`config.mk`:
```
export PLATFORM = asap7
export DESIGN_NAME = mem_arbiter
export DESIGN_NICKNAME = d
export VERILOG_FILES = /design/src/rtl/mem_arb_pkg.sv /design/src/rtl/mem_arb_timer.sv /design/src/rtl/mem_arbiter.sv
export SDC_FILE = /design/constraint.sdc
export NUM_CORES = 1
export LEC_CHECK = 0
export ABC_AREA = 1
export BUFFER_PORTS_ARGS = -buffer_cell BUFx2_ASAP7_75t_R
export CORE_MARGIN = 1
export CORE_UTILIZATION = 40
export CORNER = TC
export DETAILED_ROUTE_END_ITERATION = 16
export GPL_TIMING_DRIVEN = 0
export PLACE_DENSITY = 0.66
export REMOVE_ABC_BUFFERS = 1
export SYNTH_ARGS = -nofsm -noshare
export SYNTH_HDL_FRONTEND = slang
export SYNTH_SLANG_ARGS = --single-unit
```
`constraint.sdc`:
```
# times in ps, capacitances in fF
create_clock -name clk -period 570 [get_ports clk]
set_input_delay 85.5 -clock clk [delete_from_list [all_inputs] [get_ports clk]]
set_output_delay 85.5 -clock clk [all_outputs]
set_load 0.5 [all_outputs]
```
`src/rtl/mem_arb_pkg.sv`:
```
// mem_arb_pkg: shared widths, FSM states and grant ids for the memory arbiter
package mem_arb_pkg;
    localparam int ADDR_W = 32;
    localparam int DATA_W = 32;
    localparam int BE_W = 4;
    typedef enum logic [1:0] {IDLE, GNT_I, GNT_D} state_t;
    typedef enum logic {GID_I, GID_D} gnt_id_t;
endpackage

```
`src/rtl/mem_arb_timer.sv`:
```
// mem_arb_timer: counts stalled grant cycles and flags the one that reaches the limit
module mem_arb_timer #(
    parameter int W = 8
) (
    input  logic         clk,
    input  logic         reset,
    input  logic         clear,
    input  logic         enable,
    input  logic [W-1:0] limit,
    output logic         expired
);
    logic [W-1:0] count;
    always_ff @(posedge clk or negedge reset) begin
        if (!reset) count <= '0;
        else if (clear) count <= '0;
        else if (enable) count <= count + W'(1);
    end
    // a zero limit never expires, so the wrapping count is harmless then
    assign expired = enable && limit != '0 && count + W'(1) == limit;
endmodule

```
`src/rtl/mem_arbiter.sv`:
```
// mem_arbiter: round-robin arbiter sharing one memory port between fetch and data requesters
module mem_arbiter
    import mem_arb_pkg::*;
#(
    parameter int TIMEOUT_CYCLES = 255
) (
    input  logic              clk,
    input  logic              reset,
    input  logic              i_req,
    input  logic [ADDR_W-1:0] i_addr,
    output logic              i_ack,
    output logic [DATA_W-1:0] i_rdata,
    output logic              i_err,
    input  logic              d_req,
    input  logic              d_we,
    input  logic [ADDR_W-1:0] d_addr,
    input  logic [DATA_W-1:0] d_wdata,
    input  logic [BE_W-1:0]   d_be,
    output logic              d_ack,
    output logic [DATA_W-1:0] d_rdata,
    output logic              d_err,
    output logic              mem_req,
    output logic              mem_we,
    output logic [ADDR_W-1:0] mem_addr,
    output logic [DATA_W-1:0] mem_wdata,
    output logic [BE_W-1:0]   mem_be,
    input  logic              mem_ack,
    input  logic [DATA_W-1:0] mem_rdata
);
    localparam int TW = $clog2(TIMEOUT_CYCLES + 2);
    state_t state, state_n;
    gnt_id_t last_gnt;
    logic pick_i, pick_d, in_gnt, expired, fin;
    // a port whose ack is out this cycle is still holding its finished request
    assign pick_i = i_req && !i_ack && (!(d_req && !d_ack) || last_gnt == GID_D);
    assign pick_d = d_req && !d_ack && !pick_i;
    assign in_gnt = state != IDLE;
    assign fin = in_gnt && (mem_ack || expired);
    mem_arb_timer #(.W(TW)) u_timer (
        .clk    (clk),
        .reset  (reset),
        .clear  (!in_gnt),
        .enable (in_gnt && !mem_ack),
        .limit  (TW'(TIMEOUT_CYCLES)),
        .expired(expired)
    );
    always_comb begin
        state_n = state;
        if (!in_gnt) state_n = pick_i ? GNT_I : pick_d ? GNT_D : IDLE;
        else if (fin) state_n = IDLE;
    end
    always_ff @(posedge clk or negedge reset) begin
        if (!reset) state <= IDLE;
        else state <= state_n;
    end
    always_ff @(posedge clk or negedge reset) begin
        if (!reset) begin
            last_gnt  <= GID_D;
            i_ack     <= 1'b0;
            i_rdata   <= '0;
            i_err     <= 1'b0;
            d_ack     <= 1'b0;
            d_rdata   <= '0;
            d_err     <= 1'b0;
            mem_req   <= 1'b0;
            mem_we    <= 1'b0;
            mem_addr  <= '0;
            mem_wdata <= '0;
            mem_be    <= '0;
        end else begin
            i_ack <= fin && state == GNT_I;
            d_ack <= fin && state == GNT_D;
            i_err <= fin && state == GNT_I && !mem_ack;
            d_err <= fin && state == GNT_D && !mem_ack;
            if (fin && state == GNT_I) i_rdata <= mem_ack ? mem_rdata : '0;
            if (fin && state == GNT_D) d_rdata <= mem_ack && !mem_we ? mem_rdata : '0;
            if (fin) mem_req <= 1'b0;
            if (!in_gnt && (pick_i || pick_d)) begin
                mem_req   <= 1'b1;
                last_gnt  <= pick_i ? GID_I : GID_D;
                mem_we    <= pick_d && d_we;
                mem_addr  <= pick_i ? i_addr : d_addr;
                mem_wdata <= pick_i ? '0 : d_wdata;
                mem_be    <= pick_i ? '1 : d_be;
            end
        end
    end
endmodule

```
==> results of run 1 <==
==> routing by layer <==
layer	wire length (um)	GRT usage [%]	up-vias
M1	-	-	3314
M2	959	19.92	4749
M3	1293	17.53	581
M4	260	3.106	205
M5	228	4.883	0
M6	0	0	0
M7	0	0	-
==> per-stage QoR <==
stage | hold slack [ps] | area (um2) | TNS, ps | setup slack (ps)
after CTS | 14.02 | 151.4 | 0 | 11.83
after global placement | 56.12 | 140.3 | -40453 | -427.2
after global routing | 10.48 | 151.8 | 0 | 36.11
after floorplan | 54.73 | 116.6 | -14852 | -194.2
after detailed placement | 56.60 | 144.7 | -1801 | -53.41
final | 15.42 | 151.8 | 0 | 70.20
==> cells in the final DEF, fill, tap and decap left out <==
cell	Yosys	layout
OA211x2	32	32
AO21x1	70	70
NOR2x1	40	40
BUFx6f	0	9
INVx6	0	1
OAI21x1	69	70
INVx5	0	4
INVx1	188	186
OA22x2	4	4
XOR2x2	3	3
AOI21x1	2	2
AOI22x1	1	1
AND4x1	32	32
OR4x1	2	2
OR3x1	2	2
BUFx2	52	275
CKINVDCx5p33	0	5
BUFx24	0	3
BUFx4	0	2
AOI221x1	1	1
AND3x1	41	41
TIEHIx1	1	150
INVx2	0	2
CKINVDCx6p67	0	1
BUFx10	0	25
BUFx16f	0	1
AND2x2	3	3
NAND2x1	45	44
INVx4	0	3
DFFASRHQNx1	150	150
NAND3x1	33	33
CKINVDCx8	0	1
AO22x1	35	35
NOR2x2	3	3
NAND2x2	1	2
==> final timing paths <==
kind                                   from            end  slack [ps]
max in group asynchronous             reset       last_gnt         413
worst min-delay path                  reset    i_rdata[10]          15
worst max register to register     last_gnt  mem_wdata[21]          70
min in group clk                d_wdata[14]  mem_wdata[14]          18
worst min register to register  i_rdata[31]    i_rdata[31]          56
worst max-delay path               last_gnt  mem_wdata[21]          70
==> cells in the mapped netlist (all sizes together) <==
master and n:
INV 188, DFFASRHQN 150, AO21 70, OAI21 69
BUF 60, NAND2 46, NOR2 43, AND3 41
AO22 35, NAND3 33, AND4 32, OA211 32
OA22 4, AND2 3, XOR2 3, AOI21 2
OR3 2, OR4 2, AOI221 1, AOI22 1
TIEHI 1
==> worst register-to-register path: stages, from the launching register on <==
cell and delay (ps):
DFFASRHQNx1 55, INVx1 98, OAI21x1 95, AOI21x1 48
NAND2x1 35, INVx1 97, AO22x1 51
==> timing repair <==
item                                    in CTS  in global routing
hold buffers                                 1                  0
cloned                                       1                  0
setup buffers                                0                  0
endpoints found under the setup margin      34                 47
pin swaps                                    1                  0
resized for setup                            0                  2
hold endpoints to repair                     5                  0
==> cells by family (layout without fill, tap and decap cells) <==
| group | count (synthesis) | in the layout | share of synthesized area [%] |
|---|---|---|---|
| AND/OR/NAND/NOR | 202 | 202 | 18.16 |
| buffers and inverters | 248 | 518 | 11.10 |
| XOR/XNOR | 3 | 3 | 0.4200 |
| AO/OA/AOI/OAI | 214 | 215 | 20.65 |
| other | 1 | 150 | 0.03818 |
| flip-flops | 150 | 150 | 49.63 |
==> sequential cells by signal, summed over array words and instances (netlist names) <==
name / cells
last_gnt: 1
d_rdata: 32
mem_be: 4
d_ack: 1
i_ack: 1
u_timer.count: 9
i_rdata: 32
mem_req: 1
mem_we: 1
d_err: 1
state: 2
mem_addr: 32
mem_wdata: 32
i_err: 1
==> layout make-up <==
| class | count | area share, % |
|---|---|---|
| clock buffer | 17 | 2.219 |
| clock inverter | 15 | 2.017 |
| inverter | 188 | 5.437 |
| multi-input combinational | 420 | 29.73 |
| sequential | 150 | 37.46 |
| tap | 124 | 2.382 |
| tie | 150 | 4.323 |
| timing repair buffer | 298 | 16.43 |
==> power by group through the flow <==
stage                     registers [mW]  clock network (mW)  logic (mW)
final                              0.574               0.287       0.727
after global routing               0.582               0.301       0.769
after CTS                          0.583               0.291       0.722
after detailed placement           0.590                   0       0.719
after global placement             0.589                   0       0.674
after floorplan                    0.575                   0       0.434
==> impl_results.rst, run 1 <==
.. list-table::
   :header-rows: 1

   * - Metric
     - Value
   * - Slowest Stage Delay on Critical Path
     - 98 ps
   * - Die X
     - 18.92 um
   * - Sequential Power Share
     - 36.1%
   * - CTS clk-pin slew, worst paths
     - 19 ps
   * - Synth unique cells
     - 24
   * - Switching power total
     - 0.6153 mW
   * - # diodes
     - 0
   * - Antenna viol nets, final
     - 0
   * - Flops & latches, synth
     - 150
   * - Post-layout total power
     - 1.587 mW
   * - Final critical path time including I/O delays and setup
     - 499.8 ps
   * - Crit. End Element
     - register
   * - Total grt overflow
     - 0
   * - Total GRT Usage
     - 9.180%
   * - Share of layout cells above drive strength 1
     - 30.61%
   * - CTS tree
     - built
   * - RSZ-0062 raised after global routing
     - false
   * - Post-DP HPWL
     - 1.962 mm
   * - Largest voltage drop on the vdd net
     - 3.024 mV
   * - Max-slew headroom
     - 16.04%
   * - # DRC
     - 0
   * - Initial DRT Pass Iterations
     - 4
   * - Via/cell ratio
     - 6.497
   * - Cell row count
     - 62
   * - Slew at the pin closest to its max-slew limit
     - 268.7 ps
   * - Fill cells
     - 1523
   * - Critical path launch point type
     - register
   * - Final setup viols
     - 0
   * - Core box area
     - 282.0 um2
   * - Synth top area share
     - 49.63%
   * - Count of buffers from port buffering
     - 275
   * - Maximum frequency from static timing analysis
     - 2001 MHz
   * - Placed Cells incl. Taps
     - 1326
   * - Die Y
     - 18.92 um
   * - Synth Warn #
     - 1
   * - Outcome
     - completed
   * - Number of vias in the routed layout
     - 8849
   * - Max Root-Sink Buffers
     - 2
   * - Critical path data required time
     - 634 ps
   * - Critical path's top delay family
     - buffers and inverters
   * - Hold violation total from the final report
     - 0
   * - Number of sinks handled by clock tree synthesis
     - 150
   * - Iter 0 DRT Violations
     - 197
   * - Top area cells in the synthesized netlist
     - DFFASRHQNx1 (50%), INVx1 (7.2%), OAI21x1 (7.0%)
   * - NumNets Final
     - 1363
   * - Dominant cell type by count on the critical path
     - INVx1
   * - Routed WL
     - 2.741 mm
   * - Slowest stage cell on the critical path
     - INVx1
   * - Sequential cell area fraction in the yosys report
     - 49.63%
   * - Switching share of power
     - 38.78%
   * - Area used by multi-input combinational logic
     - 45.13 um2
   * - Maximum number of pins on one net before global-route repair
     - 69
   * - Part of the total power dissipated in combinational logic
     - 45.8%
   * - Clock share of power
     - 18.1%
   * - Layout Utilization
     - 53.82%
   * - Data arrival time at the worst-slack endpoint
     - 564 ps
   * - Starting utilization of the core area
     - 40.62%
   * - # IOs
     - 276
   * - Number of standard cells after synthesis
     - 818
   * - R2R cell count
     - 6
   * - Post-route clock skew
     - 7.095 ps
   * - Setup Crit Path Kind
     - register to register
   * - Global-route wire length before repair
     - 4.207 mm
   * - Max Cap Viol
     - 0
   * - Clock root buffer master
     - BUFx4
   * - Avg WL per Cell
     - 2.012 um
   * - Footprint of the flip-flops and latches
     - 56.86 um2
   * - P_int
     - 0.9714 mW
   * - Number of global-route vias before repair
     - 7940
   * - Post-Synthesis Mean Instance Area
     - 0.1401 um2
   * - Routability cong.
     - 0.5494
   * - Number of pins exceeding their max-slew limit in the final report
     - 0
   * - Power per cell area
     - 10450 mW/mm2
   * - Cell-by-cell trace of the critical path
     - INVx1 -> OAI21x1 -> AOI21x1 -> NAND2x1 -> INVx1 -> AO22x1
   * - Area enclosed by the die boundary
     - 358.1 um2
   * - Leakage component of the power
     - 101.0 nW
   * - Number of buffers and inverters on the critical path
     - 2
   * - Maximum fanout along the worst path
     - 35
   * - Post-synth top area cell
     - DFFASRHQNx1
   * - Number of H-tree levels
     - 4
   * - Portion of the clock cycle consumed by the worst path in the final layout
     - 87.68%
   * - Depth of the critical timing path with buffers and inverters included
     - 6
   * - Clock latency of the later-clocked register in the worst-skew pair
     - 87 ps
   * - Area added between synthesis and finish
     - 32.48%
   * - Non-filler cells in the finished layout
     - 1362
   * - Type of the most critical hold path
     - input port to asynchronous set/reset pin
   * - Combined area of all synthesized cells
     - 114.6 um2
   * - Number of buffers created by CTS
     - 17
Note: power is estimated with default switching activity, not from simulation.
==> run 2, diff against run 1 <==
Settings changed: ABC_AREA 1 to default.
==> impl_results.rst, run 2 <==
.. list-table::
   :header-rows: 1

   * - Metric
     - Value
   * - Outcome
     - completed
   * - Placed Cells incl. Taps
     - 1302
   * - Critical path's top delay family
     - simple AND/OR/NAND/NOR gates
   * - Share of layout cells above drive strength 1
     - 33.09%
   * - Post-synth top area cell
     - DFFASRHQNx1
   * - Critical path launch point type
     - register
   * - Total GRT Usage
     - 9.375%
   * - Sequential Power Share
     - 37.2%
   * - Synth top area share
     - 51.23%
   * - Via/cell ratio
     - 6.583
   * - PostCTS Resize Cnt
     - 0
   * - Top area cells in the synthesized netlist
     - DFFASRHQNx1 (51%), AO21x1 (7.7%), INVx1 (7.1%)
   * - Maximum fanout along the worst path
     - 34
   * - Max Cap Viol
     - 0
   * - Largest voltage drop on the vdd net
     - 4.969 mV
   * - Max Root-Sink Buffers
     - 2
   * - Commonest cells in the synthesized netlist
     - INVx1 (181), DFFASRHQNx1 (150), AO21x1 (98), NOR2x1 (67), OA21x2 (66)
   * - Top-count cell post-synth
     - INVx1
   * - Number of standard cells after synthesis
     - 800
   * - Clock latency of the later-clocked register in the worst-skew pair
     - 84 ps
   * - Async S/R FF share, synth
     - 100.0%
   * - Combined area of all synthesized cells
     - 111.0 um2
   * - Area added between synthesis and finish
     - 31.16%
   * - Most frequent cells in the layout
     - BUFx2 (275), INVx1 (181), DFFASRHQNx1 (150), TIEHIx1 (150), AO21x1 (97)
   * - Number of H-tree levels
     - 4
   * - Layout Utilization
     - 53.31%
   * - Switching share of power
     - 35.72%
   * - Synth Warn #
     - 1
   * - Switching power total
     - 0.6054 mW
   * - Clock root buffer master
     - BUFx4
   * - Routed WL
     - 2.727 mm
   * - # DRC
     - 0
   * - Type of the most critical hold path
     - input port to asynchronous set/reset pin
   * - Post-DP HPWL
     - 1.956 mm
   * - CTS tree
     - built
   * - Area enclosed by the die boundary
     - 348.1 um2
   * - Number of buffers created by CTS
     - 17
   * - Area used by multi-input combinational logic
     - 41.87 um2
   * - Power per cell area
     - 11640 mW/mm2
   * - # diodes
     - 0
   * - Setup Crit Path Kind
     - register to register
   * - Synth unique cells
     - 23
   * - Post-layout total power
     - 1.695 mW
   * - Fill cells
     - 1511
   * - RSZ-0062 raised after global routing
     - false
   * - Antenna viol nets, final
     - 0
   * - Core box area
     - 273.0 um2
   * - Portion of the clock cycle consumed by the worst path in the final layout
     - 80.60%
   * - Count of hold-fix buffers inserted at cts
     - 0
   * - Number of vias in the routed layout
     - 8782
   * - P_int
     - 1.089 mW
   * - Sum of routed wire segments on M2
     - 1.070 mm
   * - Number of sinks handled by clock tree synthesis
     - 150
   * - Data arrival time at the worst-slack endpoint
     - 536 ps
   * - Die Y
     - 18.66 um
   * - Slowest stage cell on the critical path
     - NOR2x1
   * - Maximum frequency from static timing analysis
     - 2177 MHz
   * - Top_reg_cell synth
     - DFFASRHQNx1
   * - Initial DRT Pass Iterations
     - 4
   * - M4 wire length
     - 392 um
   * - Footprint of the flip-flops and latches
     - 56.86 um2
   * - CTS clk-pin slew, worst paths
     - 17 ps
   * - Leakage component of the power
     - 99.72 nW
   * - Crit. End Element
     - register
   * - Cell-by-cell trace of the critical path
     - AND3x1 -> NOR2x1 -> AO21x1 -> OA21x2
   * - Final setup viols
     - 0
   * - Non-filler cells in the finished layout
     - 1334
   * - Total M3 wirelength after detailed routing
     - 1.163 mm
   * - Part of the total power dissipated in combinational logic
     - 46.3%
   * - Hold violation total from the final report
     - 0
   * - Global-route wire length before repair
     - 4.175 mm
   * - Sequential cell area fraction in the yosys report
     - 51.23%
   * - Setup repair bufs after CTS
     - 0
   * - Post-route clock skew
     - 4.841 ps
   * - Maximum number of pins on one net before global-route repair
     - 54
   * - Number of pins exceeding their max-slew limit in the final report
     - 0
   * - Most common cell after layout, fill and taps aside
     - BUFx2
   * - Routability cong.
     - 0.5440
   * - Critical path data required time
     - 646 ps
   * - Iter 0 DRT Violations
     - 241
   * - Number of global-route vias before repair
     - 7864
   * - # IOs
     - 276
   * - Die X
     - 18.66 um
   * - Count of buffers from port buffering
     - 275
   * - Starting utilization of the core area
     - 40.65%
   * - Aggregate negative setup slack
     - 0 ps
   * - Slowest Stage Delay on Critical Path
     - 165 ps
   * - Final critical path time including I/O delays and setup
     - 459.4 ps
   * - Slew at the pin closest to its max-slew limit
     - 262.4 ps
   * - Flops & latches, synth
     - 150
   * - Avg WL per Cell
     - 2.044 um
   * - Number of buffers and inverters on the critical path
     - 0
   * - Max-slew headroom
     - 18.01%
   * - Post-Synthesis Mean Instance Area
     - 0.1387 um2
   * - Cell row count
     - 61
   * - Total grt overflow
     - 0
   * - Clock share of power
     - 16.5%
   * - NumNets Final
     - 1337
## run 2: changes by cell type in the layout (fill, tap and decap cells not counted), moves of 5 or more
cell,previous run,this run
AND3x1,41,9
OAI21x1,70,3
BUFx10,25,20
INVx1,186,181
AND4x1,32,3
AO32x1,0,36
NOR2x1,40,67
OA21x2,0,66
OA211x2,32,0
NAND3x1,33,0
OAI22x1,0,32
BUFx6f,9,4
CKINVDCx5p33,5,0
AO21x1,70,97
## run 2: through the flow
stage | hold slack (ps) | instance area, um2 | setup slack (ps)
after floorplan | 55.19 | 113.2 | -26.31
after global placement | 56.54 | 136.8 | -151.6
after detailed placement | 57.17 | 140.5 | 75.06
after CTS | 15.24 | 145.6 | 106.4
after global routing | 8.533 | 145.6 | 90.44
final | 11.73 | 145.6 | 110.6
## run 2: kinds of logic (layout without fill, tap and decap cells)
family	Yosys count	in the layout	share of synthesized area, %
simple gates	136	136	10.88
flops	150	150	51.23
xor+xnor	3	3	0.4335
compound gates	271	271	26.41
buf+inv	239	502	11.01
other cells	1	150	0.03941
## run 2: layout make-up
class / count / share of cell area [%]
sequential: 150 / 39.06
multi-input combinational: 410 / 28.77
timing repair buffer: 289 / 16.28
inverter: 181 / 5.439
tie: 150 / 4.507
clock buffer: 20 / 2.554
tap: 122 / 2.444
clock inverter: 12 / 0.9515
## run 2: final timing paths
kind                            startpoint            to  slack, ps  cells past startpoint
min in group clk                   d_be[0]     mem_be[0]         22                      3
worst max register to register       d_ack  mem_addr[25]        111                      4
worst max-delay path                 d_ack  mem_addr[25]        111                      4
worst min-delay path                 reset  mem_addr[14]         12                      1
worst min register to register   mem_be[1]     mem_be[1]         56                      1
max in group asynchronous            reset   d_rdata[24]        430                      2
## run 2: power by group through the flow
stage | clock [mW] | sequential, mW | combinational (mW)
4_1_cts | 0.282 | 0.632 | 0.791
5_1_grt | 0.292 | 0.640 | 0.831
6_report | 0.279 | 0.631 | 0.784
3_5_place_dp | 0 | 0.638 | 0.789
3_3_place_gp | 0 | 0.638 | 0.779
2_1_floorplan | 0 | 0.625 | 0.524
## run 2: routing by layer
metal  vias to the layer above  GRT usage (%)  part of all wire [%]
M1                        3256              -                     -
M2                        4778          23.67                    39
M3                         632          16.24                    43
M4                         116          4.361                    14
M5                           0          2.545                   3.7
M6                           0              0                     0
M7                           -              0                     0
## run 2: worst register-to-register path: stages, from the launching register on
cell and delay [ps]:
DFFASRHQNx1 70, AND3x1 123, NOR2x1 166, AO21x1 67
OA21x2 26
==> run 3, diff against run 2 <==
Settings changed: PLACE_DENSITY 0.66 to 0.68.
Clock period 570 ps to 410 ps, I/O delays scaled along.
==> impl_results.rst, run 3 (synthesized netlist as in run 2, its figures left out) <==
.. list-table::
   :header-rows: 1

   * - Metric
     - Value
   * - Outcome
     - completed
   * - R2R cell count
     - 5
   * - Total GRT Usage
     - 9.622%
   * - Number of buffers created by CTS
     - 17
   * - RSZ-0062 raised after global routing
     - false
   * - Starting utilization of the core area
     - 40.65%
   * - Maximum frequency from static timing analysis
     - 2701 MHz
   * - Startpoint of the worst setup timing path
     - i_ack
   * - Placed Cells incl. Taps
     - 1301
   * - NumNets Final
     - 1376
   * - Footprint of the flip-flops and latches
     - 56.86 um2
   * - Max Cap Viol
     - 0
   * - Post-layout total power
     - 2.352 mW
   * - Routed WL
     - 2.799 mm
   * - Global-route wire length before repair
     - 4.326 mm
   * - Antenna viol nets, final
     - 0
   * - Startpoint of the worst-slack reg-to-reg timing path
     - i_ack
   * - Slew at the pin closest to its max-slew limit
     - 239.0 ps
   * - # DRC
     - 0
   * - Maximum fanout along the worst path
     - 40
   * - # IOs
     - 276
   * - Area enclosed by the die boundary
     - 348.1 um2
   * - Worst-case hold path end point
     - i_rdata[13]
   * - Number of sinks handled by clock tree synthesis
     - 150
   * - Data arrival time at the worst-slack endpoint
     - 434 ps
   * - Fill cells
     - 1477
   * - Share of layout cells above drive strength 1
     - 35.36%
   * - Crit. End Element
     - register
   * - Power per cell area
     - 15850 mW/mm2
   * - R2R setup slack
     - 40 ps
   * - Post-DP HPWL
     - 2.012 mm
   * - Type of the most critical hold path
     - input port to register
   * - # diodes
     - 0
   * - Die X
     - 18.66 um
   * - Number of global-route vias before repair
     - 8279
   * - Cell row count
     - 61
   * - Number of instances on the worst hold path
     - 4
   * - CTS tree
     - built
   * - Slowest stage cell on the critical path
     - AO21x2
   * - Post-route clock skew
     - 5.086 ps
   * - Layout Utilization
     - 54.36%
   * - Number of buffers and inverters on the critical path
     - 2
   * - Critical path data required time
     - 474 ps
   * - Max-slew headroom
     - 25.32%
   * - Setup Crit Path Kind
     - register to register
   * - Final setup viols
     - 0
   * - Most frequent cells in the layout
     - BUFx2 (314), INVx1 (181), DFFASRHQNx1 (150), TIEHIx1 (150), AO21x1 (97)
   * - Final critical path time including I/O delays and setup
     - 370.2 ps
   * - Setup repair bufs after CTS
     - 0
   * - Die Y
     - 18.66 um
   * - Clock latency of the later-clocked register in the worst-skew pair
     - 84 ps
   * - Most common cell after layout, fill and taps aside
     - BUFx2
   * - FF-to-FF End
     - mem_wdata[21]
   * - Total grt overflow
     - 0
   * - Critical path launch point type
     - register
   * - Initial DRT Pass Iterations
     - 2
   * - Core box area
     - 273.0 um2
   * - Portion of the clock cycle consumed by the worst path in the final layout
     - 90.29%
   * - Area added between synthesis and finish
     - 33.74%
   * - Routability cong.
     - 0.5544
   * - Clock root buffer master
     - BUFx4
   * - Largest voltage drop on the vdd net
     - 6.862 mV
   * - Count of buffers from port buffering
     - 275
   * - Hold Path Origin
     - mem_rdata[13]
   * - CTS clk-pin slew, worst paths
     - 19 ps
   * - Number of vias in the routed layout
     - 8951
   * - Area used by multi-input combinational logic
     - 42.01 um2
   * - Max Root-Sink Buffers
     - 2
   * - Number of pins exceeding their max-slew limit in the final report
     - 0
   * - Cell-by-cell trace of the critical path
     - NAND2x2 -> AO21x2 -> BUFx12 -> BUFx16f -> AO32x1
   * - Hold violation total from the final report
     - 0
   * - Aggregate negative setup slack
     - 0 ps
   * - Avg WL per Cell
     - 2.040 um
   * - Number of H-tree levels
     - 4
   * - Non-filler cells in the finished layout
     - 1372
   * - Critical path's top delay family
     - compound AO/OA/AOI/OAI gates
   * - Iter 0 DRT Violations
     - 241
   * - Maximum number of pins on one net before global-route repair
     - 48
   * - Slowest Stage Delay on Critical Path
     - 73 ps
   * - Leakage component of the power
     - 102.2 nW
   * - Via/cell ratio
     - 6.524
## run 3: stage by stage
| stage | area [um2] | hold slack [ps] | setup WS (ps) |
|---|---|---|---|
| final | 148.4 | 11.15 | 39.81 |
| after global routing | 148.4 | 6.375 | 29.69 |
| after CTS | 148.4 | 10.46 | 1.561 |
| after detailed placement | 140.5 | 57.90 | -62.76 |
| after global placement | 136.8 | 56.64 | -285.5 |
| after floorplan | 113.2 | 34.83 | -167.2 |
## run 3: cell type report
cell class	count	share of cell area (%)
Sequential cell	150	38.31
Multi-Input combinational cell	410	28.30
Timing Repair Buffer	328	17.95
Inverter	181	5.334
Tie cell	150	4.420
Tap cell	122	2.397
Clock buffer	18	2.318
Clock inverter	13	0.9725
## run 3: where the power goes
part / internal, mW / switching (mW) / total, mW / leakage (nW)
logic: 0.591 / 0.507 / 1.10 / 68.5
registers: 0.724 / 0.155 / 0.879 / 27.1
clock network: 0.190 / 0.185 / 0.375 / 6.60
## run 3: worst max-delay path by stage
stage                          endpoint  slack (ps)  cells after the start
after floorplan            mem_wdata[0]        -167                      3
after global placement     mem_wdata[7]        -286                      4
after detailed placement       last_gnt         -63                      5
after CTS                 mem_wdata[25]           2                      5
after global routing       mem_wdata[1]          30                      5
final                     mem_wdata[21]          40                      5
## run 3: per-layer routing
layer / vias to the layer above / routed length (um) / global-route usage (%)
M1: 3333 / - / -
M2: 4851 / 1096 / 23.91
M3: 665 / 1211 / 17.46
M4: 102 / 413 / 4.463
M5: 0 / 77 / 1.992
M6: 0 / 0 / 0
M7: - / 0 / 0
## run 3: timing repair
action | 4_1_cts | 5_1_grt
resized for setup | 2 | 1
cloned | 0 | 0
pin swaps | 0 | 0
hold buffers | 40 | 0
hold endpoints to repair | 69 | 0
endpoints found under the setup margin | 34 | 55
## run 3: worst register-to-register path, delay by kind of cell, from the launching register on
kind                   cells  stage delay, ps
AO/OA/AOI/OAI              2             136
buffers and inverters      2              77
flip-flops                 1              72
AND/OR/NAND/NOR            1              66
